===== src/rtl/shift_deser.sv =====
// Serial-to-parallel deserializer: collects WIDTH bits in either order and hands the word out
// through a single-entry valid/ready output register. Define PARITY_CHK_EN to add an even-parity bit per frame.
module shift_deser #(
    parameter int WIDTH = 4
) (
    input  logic             clk,
    input  logic             clr,
    input  logic             start,
    input  logic             msb_first,
    input  logic             din,
    input  logic             din_vld,
    input  logic             q_rdy,
    input  logic             err_clr,
    output logic [WIDTH-1:0] Q,
    output logic             q_vld,
    output logic             busy,
    output logic             ovr,
    output logic             par_err
);

    localparam int CW = $clog2(WIDTH + 1);
    localparam logic [1:0] IDLE  = 2'd0;
    localparam logic [1:0] SHIFT = 2'd1;
`ifdef PARITY_CHK_EN
    localparam logic [1:0] PAR   = 2'd2;
`endif
    localparam logic [CW-1:0] LAST = CW'(WIDTH - 1);

    logic [1:0]       state_q, state_d;
    logic [CW-1:0]    cnt_q, cnt_d;
    logic             msb_q, msb_d;
    logic [WIDTH-1:0] sr_q, sr_d;
    logic [WIDTH-1:0] q_q, q_d;
    logic             q_vld_q, q_vld_d;
    logic             ovr_q, ovr_d;
    logic [WIDTH-1:0] sr_shift;
    logic             load;
    logic [WIDTH-1:0] load_word;

    assign sr_shift = msb_q ? {sr_q[WIDTH-2:0], din} : {din, sr_q[WIDTH-1:1]};

    // Frame collection; start has priority over any data bit in the same cycle.
    always_comb begin
        state_d   = state_q;
        cnt_d     = cnt_q;
        msb_d     = msb_q;
        sr_d      = sr_q;
        load      = 1'b0;
        load_word = sr_q;
        if (start) begin
            state_d = SHIFT;
            cnt_d   = '0;
            msb_d   = msb_first;
            sr_d    = '0;
        end else if (din_vld) begin
            case (state_q)
                SHIFT: begin
                    sr_d  = sr_shift;
                    cnt_d = cnt_q + CW'(1);
                    if (cnt_q == LAST) begin
`ifdef PARITY_CHK_EN
                        state_d = PAR;
`else
                        state_d   = IDLE;
                        cnt_d     = '0;
                        load      = 1'b1;
                        load_word = sr_shift;
`endif
                    end
                end
`ifdef PARITY_CHK_EN
                PAR: begin
                    state_d   = IDLE;
                    cnt_d     = '0;
                    load      = 1'b1;
                    load_word = sr_q;
                end
`endif
                default: ;
            endcase
        end
    end

    // Output slot: a completed word only lands if the slot is free or being drained this cycle.
    always_comb begin
        q_d     = q_q;
        q_vld_d = q_vld_q;
        ovr_d   = err_clr ? 1'b0 : ovr_q;
        if (load) begin
            if (!q_vld_q || q_rdy) begin
                q_d     = load_word;
                q_vld_d = 1'b1;
            end else begin
                ovr_d = 1'b1;
            end
        end else if (q_vld_q && q_rdy) begin
            q_vld_d = 1'b0;
        end
    end

    always_ff @(posedge clk or negedge clr) begin
        if (!clr) begin
            state_q <= IDLE;
            cnt_q   <= '0;
            msb_q   <= 1'b0;
            sr_q    <= '0;
            q_q     <= '0;
            q_vld_q <= 1'b0;
            ovr_q   <= 1'b0;
        end else begin
            state_q <= state_d;
            cnt_q   <= cnt_d;
            msb_q   <= msb_d;
            sr_q    <= sr_d;
            q_q     <= q_d;
            q_vld_q <= q_vld_d;
            ovr_q   <= ovr_d;
        end
    end

`ifdef PARITY_CHK_EN
    logic par_err_q, par_err_d;
    logic par_bad;

    // Even parity: data bits XOR parity bit must be zero.
    assign par_bad = (state_q == PAR) && din_vld && !start && ((^sr_q) ^ din);

    always_comb begin
        par_err_d = err_clr ? 1'b0 : par_err_q;
        if (par_bad) begin
            par_err_d = 1'b1;
        end
    end

    always_ff @(posedge clk or negedge clr) begin
        if (!clr) begin
            par_err_q <= 1'b0;
        end else begin
            par_err_q <= par_err_d;
        end
    end

    assign par_err = par_err_q;
`else
    assign par_err = 1'b0;
`endif

    assign Q     = q_q;
    assign q_vld = q_vld_q;
    assign busy  = (state_q != IDLE);
    assign ovr   = ovr_q;

endmodule


===== config.mk =====
export PLATFORM = ihp-sg13g2
export DESIGN_NAME = shift_deser
export DESIGN_NICKNAME = d
export VERILOG_FILES = /design/src/rtl/shift_deser.sv
export SDC_FILE = /design/constraint.sdc
export NUM_CORES = 1
export LEC_CHECK = 0
export ABC_AREA = 1
export BUFFER_PORTS_ARGS = -buffer_cell sg13g2_buf_2
export CORE_AREA = 17 17 80 83
export DETAILED_ROUTE_END_ITERATION = 12
export DIE_AREA = 0 0 97 100
export PLACE_DENSITY = 0.55
export SKIP_LAST_GASP = 1
export SLEW_MARGIN = 10
export SYNTH_ARGS = -nofsm -noshare
export SYNTH_HDL_FRONTEND = slang
export SYNTH_SLANG_ARGS = --single-unit

===== constraint.sdc =====
create_clock -name clk -period 0.9 [get_ports clk]
set_clock_uncertainty 0.1 [all_clocks]
set_input_delay 0.18 -clock clk [delete_from_list [all_inputs] [get_ports clk]]
set_output_delay 0.18 -clock clk [all_outputs]
set_load 0.05 [all_outputs]

# --- After elaboration in Yosys (flattened, before gate mapping) ---
# Cells that the tools add are included.
classes:
  add_sub_neg: 1
  eq_ne: 3
  mux: 26
  reduce_logical: 12
op_table:
  columns: ["operator", "n"]
  rows:
  - ["$mux 4", 8]
  - ["$mux 3", 4]
  - ["$mux 1", 10]
  - ["$reduce_bool 2->1", 5]
  - ["$mux 2", 4]
  - ["$reduce_and 2->1", 3]
  - ["$add 3x1->3 const B", 1]
  - ["$eq 3x2->1 const B", 1]
  - ["$reduce_and 3->1", 1]
  - ["$eq 2x1->1 const B", 1]
  - ["$ne 2x1->1 const B", 1]
  - ["$logic_and 1x1->1", 1]
  - ["$logic_not 1->1", 1]
  - ["$logic_or 1x1->1", 1]
totals:
  ff_bits: 16
  input_bits: 8
  out_inout_bits: 8

# --- Longest topological paths before layout ---
# Gate-level depths: netlist of the first run.
depth:
  depth_word: 7
  depth_mapped: 5
  mapped_depth_nobuf: 5

# --- Worst setup path before layout of the first run ---
# Ideal clock, no wire load.
synth_path:
  kind: "flip-flop to flip-flop"
  start: "reg state_q[0]"
  end: "reg q_q[0] (netlist: Q[0])"
  setup_ps: 121
  arrival_time_ps: 803
  required_time_ps: 679
  path_slack_ps: -123
  path_stages_with_launch: 6
  period_less_slack_ps: 1023
  cell_sequence: "dfrbpq_1 > nand2_2 > nor2_2 > nand3_1 > nand2_1 > nand2_1"
synth_between:
  elab_chain_len: 5
  word_cells_on_any_way: 8
synth_rtl:
  columns: ["item", "line_no", "source"]
  rows:
  - ["start: declaration", "29", "logic [1:0] state_q, state_d;"]
  - ["start signal: assignment", "111", "state_q <= state_d;"]
  - ["$eq 2x1->1 *", "56", "case (state_q)"]
  - ["$mux 1", "56", null]
  - ["$mux 1", "55", "end else if (din_vld) begin"]
  - ["$mux 1", "50", "if (start) begin"]
  - ["$reduce_and 2->1 (no line)", null, null]
  - ["end signal: assignment", "115", "q_q <= q_d;"]
  - ["end: declaration", "33", "logic [WIDTH-1:0] q_q, q_d;"]
# Mark *: on every way between the ends. The rest lies on a longest branch, timed or not.
# A chain may end at the register's enable or synchronous reset.

# --- Worst setup path after layout of the first run ---
layout_path:
  start: "reg state_q[0]"
  end: "reg q_q[2] (netlist: Q[2])"
# Same word-level chain as after synthesis.

==> impl_metrics.json, run 1 <==
{
  "port_buffers": 14,
  "drt-metal2-wl_microns": 971,
  "seq_area_frac_synth": 0.598,
  "hold-path-cell-count": 2,
  "core_area_sq_mm": 0.00377,
  "h-tree-depth": 2,
  "cts_tree": "built",
  "max_freq_mhz": 1160,
  "layout_min_cycle_time_ps": 861,
  "cpLargestDelayFamily": "simple AND/OR/NAND/NOR gates",
  "end_kind": "flip-flop",
  "grt_pass1_wl_microns": 3380,
  "fp.dieArea_sq_mm": 0.00970,
  "dieHeight_microns": 100,
  "root_buffer": "buf_2",
  "cts_resized": 0,
  "cp_common_cell": "nand3_1",
  "top_layer": "Metal4",
  "drive_gt1_frac": 0.271,
  "layoutNonFillerInstCount": 107,
  "leakage_uw": 0.144,
  "drt_iter0_markers": 27,
  "synth.cell_area_sq_mm": 0.00123,
  "tns_ps": 0,
  "synth.mux.area_fraction": 0.0148,
  "crit_fanout": 6,
  "min-delay-start": "err_clr",
  "ys_seq_elements": 15,
  "yosys.cell_types.count": 16,
  "synth_compound_area_frac": 0.0886,
  "hold_buffers": 0,
  "metal3RoutedLength_microns": 1040,
  "fin_crit_sh": 0.956,
  "clk_pin_slew_worst_paths_ps": 50,
  "wirelength_microns": 2090,
  "wl_metal4_microns": 72,
  "worstPathArrival_ps": 830,
  "setup_viol": 0,
  "cts.path.max_buffers": 2,
  "synth_comb_area_leader": "simple AND/OR/NAND/NOR gates",
  "cts_sinks": 15,
  "cts_setup_buffers": 0,
  "finalHoldViolations": 0,
  "reg2regPathDepth": 5,
  "avgSynthCellArea_sq_um": 16.2,
  "critPathKind": "reg2reg",
  "cp-start-kind": "flip-flop",
  "synth_cells": 76,
  "r2r-start": "state_q[0]",
  "min_path_type": "in2reg",
  "crit_cells": 5,
  "drcViolationCount": 0,
  "hpwlAfterDp_microns": 1650,
  "clock_latency_ps": 180,
  "worst_pin_slew_ps": 140,
  "syn_nets": 84,
  "grt.total_usage": 0.0343,
  "drv_cap": 0,
  "cp_slowest_cell": "dfrbpq_2",
  "final_common_cell": "buf_2",
  "crit_path_start": "state_q[0]",
  "pin_count": 16,
  "drtAntennaViolNets": 0,
  "nWellTaps": 0,
  "rows": 16,
  "routed_via_density": 5.26,
  "syn_to_final_growth_pct": 23.8,
  "grt_pass1_vias": 599,
  "crit_chain": "nand3_1 -> nor2_1 -> buf_2 -> nand3_1 -> nand2_1",
  "start_util": 0.325,
  "synth-simple-area-share": 0.236,
  "rsz0062_at_grt": "true",
  "vias": 563,
  "powerDensity_mw_per_mm2": 1100,
  "yosysWarnings": 1,
  "die_x_microns": 97,
  "first_pass_iters": 4,
  "antenna_found_initial": 0,
  "dp.cells": 99,
  "drv_fanout": 0,
  "final_cell_mix": "buf_2, nand2_1, dfrbpq_1",
  "max_stage_delay_ps": 210,
  "diodes": 0,
  "drt-wirelength-per-cell_microns": 19.5,
  "cp.buffers_inverters": 1,
  "run_status": "finished clean",
  "ir_worst_vdd_uv": 25100,
  "fill_cells": 258,
  "gp_congestion": 0.470,
  "globalRouteOverflowTotal": 0,
  "grt_max_degree": 9,
  "final_net_count": 114,
  "max-slew-margin-rel": 0.944,
  "numCtsBuffers": 5,
  "drv_slew": 0,
  "synth_xor_area_frac": 0,
  "cp.required_ps": 860
}
## Yosys cell counts
library cell,count,area (sq um)
nand3_1,7,63.5
nor2_1,4,29.0
mux2_1,1,18.1
inv_1,8,43.5
nor2_2,1,10.9
nand2_2,1,10.9
nor2b_1,1,9.07
o21ai_1,8,72.6
inv_4,1,10.9
buf_1,2,14.5
dfrbpq_1,15,735
a21oi_1,4,36.3
nand2_1,18,131
tielo,1,7.26
nor3_1,2,18.1
nand2b_1,2,18.1
## metrics by stage
stage / total power, uW / setup slack, ps / utilization / hold WS, ps / cell area [sq um]
finish: 1680 / 39.2 / 0.403 / 32.5 / 1520
global route: 1760 / -10.2 / 0.403 / 5.58 / 1520
CTS: 1690 / 39.8 / 0.401 / 18.4 / 1520
detailed placement: 1400 / -12.8 / 0.384 / 186 / 1450
global placement: 1400 / 0.168 / 0.384 / 179 / 1450
floorplan: 1290 / -24.0 / - / 139 / 1230
## registers in the layout (all words and copies together), names as in the netlist
name / flops
sr_q: 4
Q: 4
q_vld: 1
cnt_q: 3
state_q: 1
msb_q: 1
ovr: 1
## worst reg2reg max path: cells and delay by family (launching register included)
family                 cells  stage delay (ps)
DFF                        1              210
buffers and inverters      1              110
and+or+nand+nor            4              330
## cells by family after synthesis
kind of cell | count (synthesis)
AO/OA/AOI/OAI | 12
buffers and inverters | 11
flip-flops | 15
multiplexers | 1
other | 1
AND/OR/NAND/NOR | 36
## power by group
group	total, uW	switching (uW)	internal (uW)
clock	292	154	138
combinational	302	201	100
sequential	1080	40.8	1040
## metal layers
| layer | vias up | global-route usage |
|---|---|---|
| Metal2 | 240 | 0.0804 |
| Metal5 | - | 0 |
| Metal3 | 12 | 0.0596 |
| Metal1 | 311 | - |
| Metal4 | 0 | 0 |
## path summary, 6_finish.rpt
kind                       endpoint  slack [ps]
setup reg to reg               Q[2]          40
min in group asynchronous  cnt_q[0]         160
hold reg to reg                Q[3]         190
setup / recovery               Q[2]          40
hold / removal                  ovr          30
max in group asynchronous      Q[3]         410
## area by class of cell
type | count | area [sq um] | area share
clock buffer | 7 | 59.9 | 0.0394
clock inverter | 1 | 5.44 | 0.00358
inverter | 9 | 54.4 | 0.0358
multi-input combinational | 49 | 421 | 0.277
sequential | 15 | 740 | 0.487
tie | 1 | 7.26 | 0.00477
timing repair buffer | 25 | 232 | 0.153
No activity file was read; power rests on OpenSTA's default activity.
==> run 2: changes to the inputs <==
--- a/config.mk
+++ b/config.mk
@@ -5,12 +5,11 @@
 export SDC_FILE = /design/constraint.sdc
 export NUM_CORES = 1
 export LEC_CHECK = 0
-export ABC_AREA = 1
 export BUFFER_PORTS_ARGS = -buffer_cell sg13g2_buf_2
 export CORE_AREA = 17 17 80 83
 export DETAILED_ROUTE_END_ITERATION = 12
 export DIE_AREA = 0 0 97 100
-export PLACE_DENSITY = 0.55
+export PLACE_DENSITY = 0.56
 export SKIP_LAST_GASP = 1
 export SLEW_MARGIN = 10
 export SYNTH_ARGS = -nofsm -noshare
==> run 2 against run 1 <==
Compared with the run above:
- non-clock buffer count did not move
- final area down 0.48%
- register-to-register slack lost 40 ps
- clock-buffer cell count unchanged
- critical path depth shrank 2
- total power is 14% lower
- worst setup slack worse by 37 ps
- routed wire length is 6.7% lower
- critical endpoint is now Q[1]
==> impl_metrics.json, run 2 <==
{
  "drive_gt1_frac": 0.311,
  "seq_area_frac_synth": 0.582,
  "final_common_cell": "buf_2",
  "end_kind": "flip-flop",
  "start_util": 0.335,
  "ys_dominant_reg_cell": "dfrbpq_1",
  "clk_pin_slew_worst_paths_ps": 50,
  "synth_top_area_cell": "dfrbpq_1",
  "gp_congestion": 0.463,
  "globalRouteOverflowTotal": 0,
  "h-tree-depth": 2,
  "avgSynthCellArea_sq_um": 20.7,
  "root_buffer": "buf_2",
  "rsz0062_at_grt": "true",
  "max_freq_mhz": 1110,
  "cp-start-kind": "flip-flop",
  "pin_count": 16,
  "yosysWarnings": 1,
  "grt_pass1_wl_microns": 3230,
  "critPathKind": "reg2reg",
  "grt_max_degree": 9,
  "ys_top_cells_by_area": "dfrbpq_1, mux2_1, nor2_1",
  "tns_ps": 0,
  "grt_pass1_vias": 512,
  "diodes": 0,
  "wirelength_microns": 1950,
  "syn_nets": 69,
  "final_cell_mix": "buf_2, dfrbpq_1, buf_1",
  "antenna_found_initial": 0,
  "drv_slew": 0,
  "max_stage_delay_ps": 220,
  "hold-path-cell-count": 3,
  "ir_worst_vdd_uv": 3130,
  "port_buffers": 14,
  "first_pass_iters": 3,
  "fin_crit_sh": 0.997,
  "core_area_sq_mm": 0.00377,
  "netlist_top_cells_count": "dfrbpq_1, nor2_1, mux2_1, nor3_1",
  "crit_fanout": 4,
  "nWellTaps": 0,
  "routed_via_density": 5.28,
  "final_net_count": 97,
  "max-slew-margin-rel": 0.948,
  "finalHoldViolations": 0,
  "cp_slowest_cell": "and4_2",
  "run_status": "finished clean",
  "hold_ws_ps": 83.9,
  "drcViolationCount": 0,
  "synth_cells": 61,
  "drv_fanout": 0,
  "rows": 16,
  "cts_tree": "built",
  "layoutNonFillerInstCount": 90,
  "drtAntennaViolNets": 0,
  "yosys.area.top_type_share": 0.582,
  "reg2reg_slack_ps": 2,
  "vias": 475,
  "clock_latency_ps": 180,
  "layout_min_cycle_time_ps": 898,
  "drv_cap": 0,
  "yosysMostFrequentCell": "dfrbpq_1",
  "hold_buffers": 0,
  "dieHeight_microns": 100,
  "setup_viol": 0,
  "powerDensity_mw_per_mm2": 953,
  "dp.cells": 82,
  "drt-wirelength-per-cell_microns": 21.6,
  "yosys.cell_types.count": 19,
  "drt_iter0_markers": 25,
  "min-delay-start": "err_clr",
  "min_path_type": "in2reg",
  "grt.total_usage": 0.0330,
  "r2r-start": "state_q[0]",
  "numCtsBuffers": 5,
  "crit_chain": "nor2b_2 -> and4_2 -> mux2_1",
  "syn_to_final_growth_pct": 19.8,
  "worst_pin_slew_ps": 130,
  "leakage_uw": 0.150,
  "reg2reg_to": "Q[1]",
  "min_to": "ovr",
  "reg2regPathDepth": 3,
  "die_x_microns": 97,
  "synth.cell_area_sq_mm": 0.00126,
  "fp.dieArea_sq_mm": 0.00970,
  "cts.path.max_buffers": 2,
  "ys_seq_elements": 15,
  "cts_sinks": 15,
  "worstPathArrival_ps": 860,
  "cp.required_ps": 860,
  "hpwlAfterDp_microns": 1550
}
run 2: cell types whose count changed in the layout (fill, tap and decap cells not counted), moves of 3 or more:
cell     before  now
nand3_1       7    2
o21ai_1       8    1
a21oi_1       4    1
mux2_1        1    8
inv_1         9    1
nor2_1        4   10
nand2_1      17    3
run 2: how the worst max path moves through the flow:
stage	from	end	slack [ps]	depth (start not counted)
5_1_grt	state_q[0]	Q[1]	-30	3
2_1_floorplan	state_q[0]	Q[0]	-100	4
6_report	state_q[0]	Q[1]	2	3
3_5_place_dp	din_vld	Q[1]	-80	4
3_3_place_gp	din_vld	Q[3]	-70	4
4_1_cts	state_q[0]	busy	-5	2
run 2: stage by stage:
step / utilization / cell area, sq um / worst slack [ps] / total power [uW]
detailed placement: 0.378 / 1430 / -77.7 / 1160
finish: 0.401 / 1510 / 2.46 / 1440
global route: 0.401 / 1510 / -31.3 / 1500
global placement: 0.378 / 1430 / -68.0 / 1160
CTS: 0.400 / 1510 / -4.90 / 1450
floorplan: - / 1270 / -101 / 1100
run 2: routing by layer:
layer | vias up | wire length [microns] | GRT usage
Metal2 | 206 | 946 | 0.0788
Metal4 | 0 | 0 | 0
Metal5 | - | 0 | 0
Metal1 | 269 | - | -
Metal3 | 0 | 1000 | 0.0562
run 2: what timing repair did:
item | in CTS | in global routing
setup endpoints to repair | 5 | 10
resized for setup | 4 | 1
pin swaps | 0 | 1
setup buffers | 0 | 0
run 2: report_power, final:
group          switching, uW  internal (uW)  total [uW]
registers               18.7            955         973
clock network            158            138         296
logic                   94.2           78.7         173
run 2: final cells by class:
type | count | area [sq um]
multi-input combinational | 41 | 463
fill | 232 | 2260
sequential | 15 | 738
clock inverter | 1 | 5.44
clock buffer | 7 | 59.9
tie | 1 | 7.26
timing repair buffer | 25 | 240
run 2: cell families after synthesis:
| family | synth area share |
|---|---|
| xor+xnor | 0.0230 |
| simple gates | 0.185 |
| mux | 0.131 |
| flops | 0.582 |
| other cells | 0.00575 |
| compound gates | 0.0244 |
| buf+inv | 0.0489 |
run 2: worst max-delay path, delay by kind of cell (launching register included):
kind,cells,cell delay [ps]
and+or+nand+nor,2,320
muxes,1,170
DFF,1,190
